$ cat src/rtl/config_pkg.sv
// Shared definitions for the push-button conditioner: channel state encoding,
// default board timing and a small helper used to size the hold counter.
package config_pkg;

   // Debounce/hold state of a single button channel
   typedef enum logic [1:0] {
      RELEASED     = 2'd0,
      PRESS_PEND   = 2'd1,
      PRESSED      = 2'd2,
      RELEASE_PEND = 2'd3
   } btn_state_e;

   // Default timing at 25 MHz: 10 ms debounce, 0.5 s hold, 0.1 s repeat
   localparam int BtnDebounceCycles = 250000;
   localparam int BtnHoldCycles     = 12500000;
   localparam int BtnRepeatCycles   = 2500000;

   // Number of flops in the optional input synchroniser
   localparam int BtnSyncStages = 2;

   // Larger of two integers, used when sizing counters at elaboration time
   function automatic int maxInt(input int a, input int b);
      return (a > b) ? a : b;
   endfunction

endpackage

$ cat src/rtl/button_channel.sv
// One push-button channel: optional two-flop synchroniser, debounce FSM,
// press/release strobes and hold-to-auto-repeat.
// Optional feature macro: BUTTON_SYNC_EN (adds the synchroniser; leave it
// undefined only when btn_i is already synchronous to clk_i).
module button_channel
   import config_pkg::*;
#(
   parameter int DebounceCycles = BtnDebounceCycles,
   parameter int HoldCycles     = BtnHoldCycles,
   parameter int RepeatCycles   = BtnRepeatCycles
) (
   input  logic clk_i,
   input  logic rst_i,
   input  logic btn_i,
   output logic level_o,
   output logic press_o,
   output logic release_o,
   output logic repeat_o
);

   localparam int DebW        = $clog2(DebounceCycles + 1);
   localparam int HoldW       = $clog2(maxInt(HoldCycles, RepeatCycles) + 1);
   localparam int ReloadValue = (HoldCycles > RepeatCycles) ? (HoldCycles - RepeatCycles) : 0;

   localparam logic [DebW-1:0]  DebOne     = DebW'(1);
   localparam logic [DebW:0]    DebLimit   = (DebW + 1)'(DebounceCycles);
   localparam logic [HoldW-1:0] HoldTop    = HoldW'(HoldCycles);
   localparam logic [HoldW-1:0] HoldReload = HoldW'(ReloadValue);

   logic sample;

`ifdef BUTTON_SYNC_EN
   logic [BtnSyncStages-1:0] sync_q;

   // Bring the asynchronous pin into the clock domain through two flops
   always_ff @(posedge clk_i) begin
      if (rst_i) begin
         sync_q <= '0;
      end else begin
         sync_q <= {sync_q[BtnSyncStages-2:0], btn_i};
      end
   end

   assign sample = sync_q[BtnSyncStages-1];
`else
   assign sample = btn_i;
`endif

   btn_state_e       state_q;
   logic [DebW-1:0]  debCnt_q;
   logic [HoldW-1:0] holdCnt_q;
   logic             level_q;
   logic             press_q;
   logic             release_q;
   logic             repeat_q;

   logic [DebW:0]    debNext_d;
   logic [HoldW-1:0] holdNext_d;
   logic             debReach_d;
   logic             debFull_d;
   logic             holdHit_d;

   // debReach_d: this sample completes the required run of stable samples.
   // debFull_d only occurs with a one-sample debounce, where entering the
   // pending state already accepted the change and the pending cycle simply
   // commits it whatever the next sample is.
   assign debNext_d  = {1'b0, debCnt_q} + (DebW + 1)'(1);
   assign debReach_d = (debNext_d >= DebLimit);
   assign debFull_d  = ({1'b0, debCnt_q} >= DebLimit);
   assign holdNext_d = holdCnt_q + HoldW'(1);
   assign holdHit_d  = (holdNext_d == HoldTop);

   // Debounce/repeat state machine with registered level and strobes
   always_ff @(posedge clk_i) begin
      if (rst_i) begin
         state_q   <= RELEASED;
         debCnt_q  <= '0;
         holdCnt_q <= '0;
         level_q   <= 1'b0;
         press_q   <= 1'b0;
         release_q <= 1'b0;
         repeat_q  <= 1'b0;
      end else begin
         press_q   <= 1'b0;
         release_q <= 1'b0;
         repeat_q  <= 1'b0;
         case (state_q)
            RELEASED: begin
               if (sample) begin
                  state_q  <= PRESS_PEND;
                  debCnt_q <= DebOne;
               end
            end
            PRESS_PEND: begin
               if (debFull_d || (sample && debReach_d)) begin
                  state_q   <= PRESSED;
                  debCnt_q  <= '0;
                  holdCnt_q <= '0;
                  level_q   <= 1'b1;
                  press_q   <= 1'b1;
               end else if (!sample) begin
                  state_q  <= RELEASED;
                  debCnt_q <= '0;
               end else begin
                  debCnt_q <= debNext_d[DebW-1:0];
               end
            end
            PRESSED: begin
               if (!sample) begin
                  state_q  <= RELEASE_PEND;
                  debCnt_q <= DebOne;
               end else if (holdHit_d) begin
                  holdCnt_q <= HoldReload;
                  repeat_q  <= 1'b1;
               end else begin
                  holdCnt_q <= holdNext_d;
               end
            end
            RELEASE_PEND: begin
               if (debFull_d || (!sample && debReach_d)) begin
                  state_q   <= RELEASED;
                  debCnt_q  <= '0;
                  holdCnt_q <= '0;
                  level_q   <= 1'b0;
                  release_q <= 1'b1;
               end else if (sample) begin
                  state_q  <= PRESSED;
                  debCnt_q <= '0;
               end else begin
                  debCnt_q <= debNext_d[DebW-1:0];
               end
            end
            default: begin
               state_q  <= RELEASED;
               debCnt_q <= '0;
            end
         endcase
      end
   end

   assign level_o   = level_q;
   assign press_o   = press_q;
   assign release_o = release_q;
   assign repeat_o  = repeat_q;

endmodule

$ cat src/rtl/button_conditioner.sv
// Multi-channel push-button conditioner: one independent button_channel per
// front-panel button, all sharing the system clock and reset.
// Optional feature macro: BUTTON_SYNC_EN (per-channel two-flop synchroniser).
module button_conditioner
   import config_pkg::*;
#(
   parameter int NumChannels    = 2,
   parameter int DebounceCycles = BtnDebounceCycles,
   parameter int HoldCycles     = BtnHoldCycles,
   parameter int RepeatCycles   = BtnRepeatCycles
) (
   input  logic                   clk_i,
   input  logic                   rst_i,
   input  logic [NumChannels-1:0] btn_i,
   output logic [NumChannels-1:0] level_o,
   output logic [NumChannels-1:0] press_o,
   output logic [NumChannels-1:0] release_o,
   output logic [NumChannels-1:0] repeat_o
);

   // Channels never interact, so each bit gets its own conditioner
   for (genvar ch = 0; ch < NumChannels; ch++) begin : gChannel
      button_channel #(
         .DebounceCycles(DebounceCycles),
         .HoldCycles    (HoldCycles),
         .RepeatCycles  (RepeatCycles)
      ) uChannel (
         .clk_i    (clk_i),
         .rst_i    (rst_i),
         .btn_i    (btn_i[ch]),
         .level_o  (level_o[ch]),
         .press_o  (press_o[ch]),
         .release_o(release_o[ch]),
         .repeat_o (repeat_o[ch])
      );
   end

endmodule

$ cat config.mk
export PLATFORM = asap7
export DESIGN_NAME = button_conditioner
export DESIGN_NICKNAME = d
export VERILOG_FILES = /design/src/rtl/config_pkg.sv /design/src/rtl/button_channel.sv /design/src/rtl/button_conditioner.sv
export SDC_FILE = /design/constraint.sdc
export NUM_CORES = 1
export LEC_CHECK = 0
export BUFFER_PORTS_ARGS = -buffer_cell BUFx2_ASAP7_75t_R
export CAP_MARGIN = 20
export CORE_ASPECT_RATIO = 0.8
export CORE_MARGIN = 0.75
export CORE_UTILIZATION = 57
export CORNER = WC
export DETAILED_ROUTE_END_ITERATION = 7
export PLACE_DENSITY = 0.83
export REMOVE_ABC_BUFFERS = 1
export SLEW_MARGIN = 40
export SYNTH_ARGS = -nofsm -noshare
export SYNTH_HDL_FRONTEND = slang
export SYNTH_SLANG_ARGS = --single-unit
$ cat constraint.sdc
# times in ps, capacitances in fF
create_clock -name clk_i -period 610 [get_ports clk_i]
set_input_delay 152.5 -clock clk_i [delete_from_list [all_inputs] [get_ports clk_i]]
set_output_delay 152.5 -clock clk_i [all_outputs]
set_load 5 [all_outputs]
==> metrics.cfg <==
[run_status]
status = finished clean

[sta]
fin_crit_ps = 600
layout_setup_ws_ps = 10.3
hold_slack_ps = 95.1
hold_violations = 0
max_slew_margin_pct = 44.4
fmax_ghz = 1.67
setup_viol = 0
fin_skew_ps = 7.62
slew_viol_final = 0
timing.final.crit_share_pct = 98.3
worst_pin_slew_ps = 178
fin_tns_setup_ps = 0
rsz0062_at_grt = no

[floorplanning]
core_um2 = 149
die_width_um = 15.4
start_util_pct = 58.7
die-area_um2 = 193
ios = 12
die-height_um = 12.6
rows = 40

[global_route]
grt_usage_pct = 10.5
m2_usage_pct = 26.1
grt-busiest-layer = M2
m4_usage_pct = 2.75
grt_pass1_vias = 6048
grt_max_degree = 31
grt_pass1_wl_mm = 2.71
grt_overflow_total = 0
use_m3_pct = 20.4

[synthesis]
ys_seq_area_share_pct = 31.9
ys_top_cells_by_area = DFFHQNx1, AO21x1, BUFx2, OR3x1, AND3x1
synthSimpleGateAreaFrac_pct = 31.0
yosys.area.top_type = DFFHQNx1
syn_area_um2 = 87.6
ys_ff_latch = 96
synth_comb_area_leader = simple AND/OR/NAND/NOR gates
synth_xor_area_share_pct = 2.40
synth_fa_ha_area_share_pct = 0
yosysWarnings = 1
synth_top_area_share_pct = 31.9
synth_compound_area_share_pct = 24.1
synth_cell_type_count = 38
synth_cells = 745
syn_avg_cell_area_um2 = 0.118

[power_and_ir_drop]
combPwrFrac_pct = 6.6
internal-power_mw = 0.201
fin_total_pwr_mw = 0.261
clockPowerShare_pct = 36.8
p_leak_nw = 1220
switchingPower_mw = 0.0588
power_density_mw_per_mm2 = 2830
ir_worst_vdd_mv = 1.34
seq_power_share_pct = 56.6
sw_frac_of_total_pct = 22.5

[detailed_routing]
drt_pass1_iterations = 4
drt-initial-drc-count = 166
wl_per_cell_um = 1.94
routed_wl_mm = 1.64
vias = 6667
drcViolationCount = 0
ant_nets = 0
avgViaCountPerCell = 7.89

[worst_setup_path]
crit_type = reg -> reg
start_kind = register
end_kind = register
critPathMaxFanout = 9
required_ps = 703
arrival_ps = 693

[clock_tree]
cts_sinks = 96
clk_latency_ps = 98
h-tree-depth = 3
clkTransAtPathRegs_ps = 43
cts_buffers = 9
clockRootBuffer = BUFx4
cts_max_path_buffers = 2
cts_tree = built

[place]
placed_cells = 827
dpl_cell_area_um2 = 90.0
place_hpwl_mm = 1.19
port_buffers = 11
dp_slack_ps = 16.4
gp_congestion = 0.573

[finish]
diodes = 0
postLayoutCellArea_um2 = 92.2
stdcell_count = 845
num-nets-final = 764
syn2layout_area_growth_pct = 5.24
fin_util_pct = 61.8
drive_gt1_share_pct = 28.1

[flow_run]
max_cap_viol_count = 0

[hold_path]
hp-class = reg -> reg

-- cell families after synthesis --
| logic type | count (synthesis) |
|---|---|
| AO/OA/AOI/OAI | 189 |
| flip-flops | 96 |
| buffers and inverters | 158 |
| AND/OR/NAND/NOR | 289 |
| XOR/XNOR | 13 |
-- cell usage after synthesis (all sizes together) --
| cell type | instances |
|---|---|
| XOR2 | 8 |
| OR5 | 12 |
| INV | 90 |
| AOI211 | 1 |
| AOI21 | 15 |
| AO221 | 7 |
| AO22 | 1 |
| OAI21 | 24 |
| AND4 | 19 |
| OR2 | 19 |
| AOI22 | 3 |
| OA22 | 4 |
| OAI22 | 5 |
| NOR2 | 33 |
| AO21 | 56 |
| NAND3 | 1 |
| DFFHQN | 96 |
| AND2 | 34 |
| NAND2 | 25 |
| OA21 | 34 |
| AND5 | 6 |
| OA211 | 15 |
| OR4 | 37 |
| BUF | 68 |
| AO31 | 2 |
| XNOR2 | 5 |
| NOR3 | 6 |
| AND3 | 48 |
| AO32 | 19 |
| OR3 | 49 |
| OA31 | 3 |
-- path summary, 6_finish.rpt --
check / start / endpoint / slack [ps] / cells past startpoint
worst max-delay path: gChannel[0].uChannel.debCnt_q[3]$_SDFFE_PP0P_ / gChannel[0].uChannel.holdCnt_q[23]$_SDFFE_PP0P_ / 10 / 8
worst min-delay path: gChannel[0].uChannel.holdCnt_q[11]$_SDFFE_PP0P_ / gChannel[0].uChannel.holdCnt_q[11]$_SDFFE_PP0P_ / 95 / 1
worst max register to register: gChannel[0].uChannel.debCnt_q[3]$_SDFFE_PP0P_ / gChannel[0].uChannel.holdCnt_q[23]$_SDFFE_PP0P_ / 10 / 8
worst min register to register: gChannel[0].uChannel.holdCnt_q[11]$_SDFFE_PP0P_ / gChannel[0].uChannel.holdCnt_q[11]$_SDFFE_PP0P_ / 95 / 1
-- state kept, by name, summed over array words and instances (netlist names) --
signal,cells
gChannel.uChannel.repeat_o,2
gChannel.uChannel.debCnt_q,36
gChannel.uChannel.press_o,2
gChannel.uChannel.release_o,2
gChannel.uChannel.level_o,2
gChannel.uChannel.holdCnt_q,48
gChannel.uChannel.state_q,4
-- final cells by class --
class / count / area [um2]
fill: 805 / 57.1
multi-input combinational: 491 / 50.4
inverter: 90 / 3.95
sequential: 96 / 28.0
tap: 80 / 2.33
timing repair buffer: 72 / 5.47
clock buffer: 16 / 2.06
-- worst max-delay path, cell delays in order, from the launching register on --
cell and delay [ps]:
DFFHQNx1 96, OR5x1 88, OR4x1 67, OR4x1 65, OA211x2 66, OA31x2 52, OA22x2 67, AND2x4 43
AO221x1 49
-- power groups by stage --
stage / Clock, mW / Sequential, mW / Combinational, mW
4_1_cts: 0.0970 / 0.148 / 0.0171
6_report: 0.0961 / 0.148 / 0.0172
3_3_place_gp: 0 / 0.154 / 0.0169
5_1_grt: 0.101 / 0.148 / 0.0180
3_5_place_dp: 0 / 0.154 / 0.0171
2_1_floorplan: 0 / 0.155 / 0.0117
-- cells in the final DEF, fill, tap and decap left out, types with 2 or more instances in the layout --
cell type	instances
AO21x1	54
AO221x1	7
AND3x1	48
BUFx2	67
OR3x1	49
BUFx3	5
AND5x1	6
NOR2x1	33
AO32x1	19
AND4x1	19
NAND2x1	25
BUFx4	9
OA211x2	15
AO21x2	2
AOI22x1	3
XOR2x2	8
OA22x2	4
OR2x2	19
OA31x2	3
OAI22x1	5
XNOR2x2	4
OA21x2	34
BUFx4f	3
OAI21x1	24
AND2x2	33
BUFx6f	2
OR5x1	12
OR4x1	36
DFFHQNx1	96
INVx1	89
AO31x2	2
NOR3x1	6
AOI21x1	15
-- routing by layer --
| layer | share of wire [%] | vias to the layer above | routed length, um |
|---|---|---|---|
| M6 | 0 | 0 | 0 |
| M7 | 0 | - | 0 |
| M5 | 1.3 | 0 | 21 |
| M3 | 49 | 434 | 807 |
| M2 | 39 | 3551 | 641 |
| M4 | 10 | 29 | 171 |
| M1 | - | 2653 | - |
-- timing repair --
action | 4_1_cts | 5_1_grt
hold buffers | 0 | 0
resized for setup | 0 | 2
setup buffers | 0 | 2
endpoints found under the setup margin | 0 | 12
Note: power is estimated with default switching activity, not from simulation.
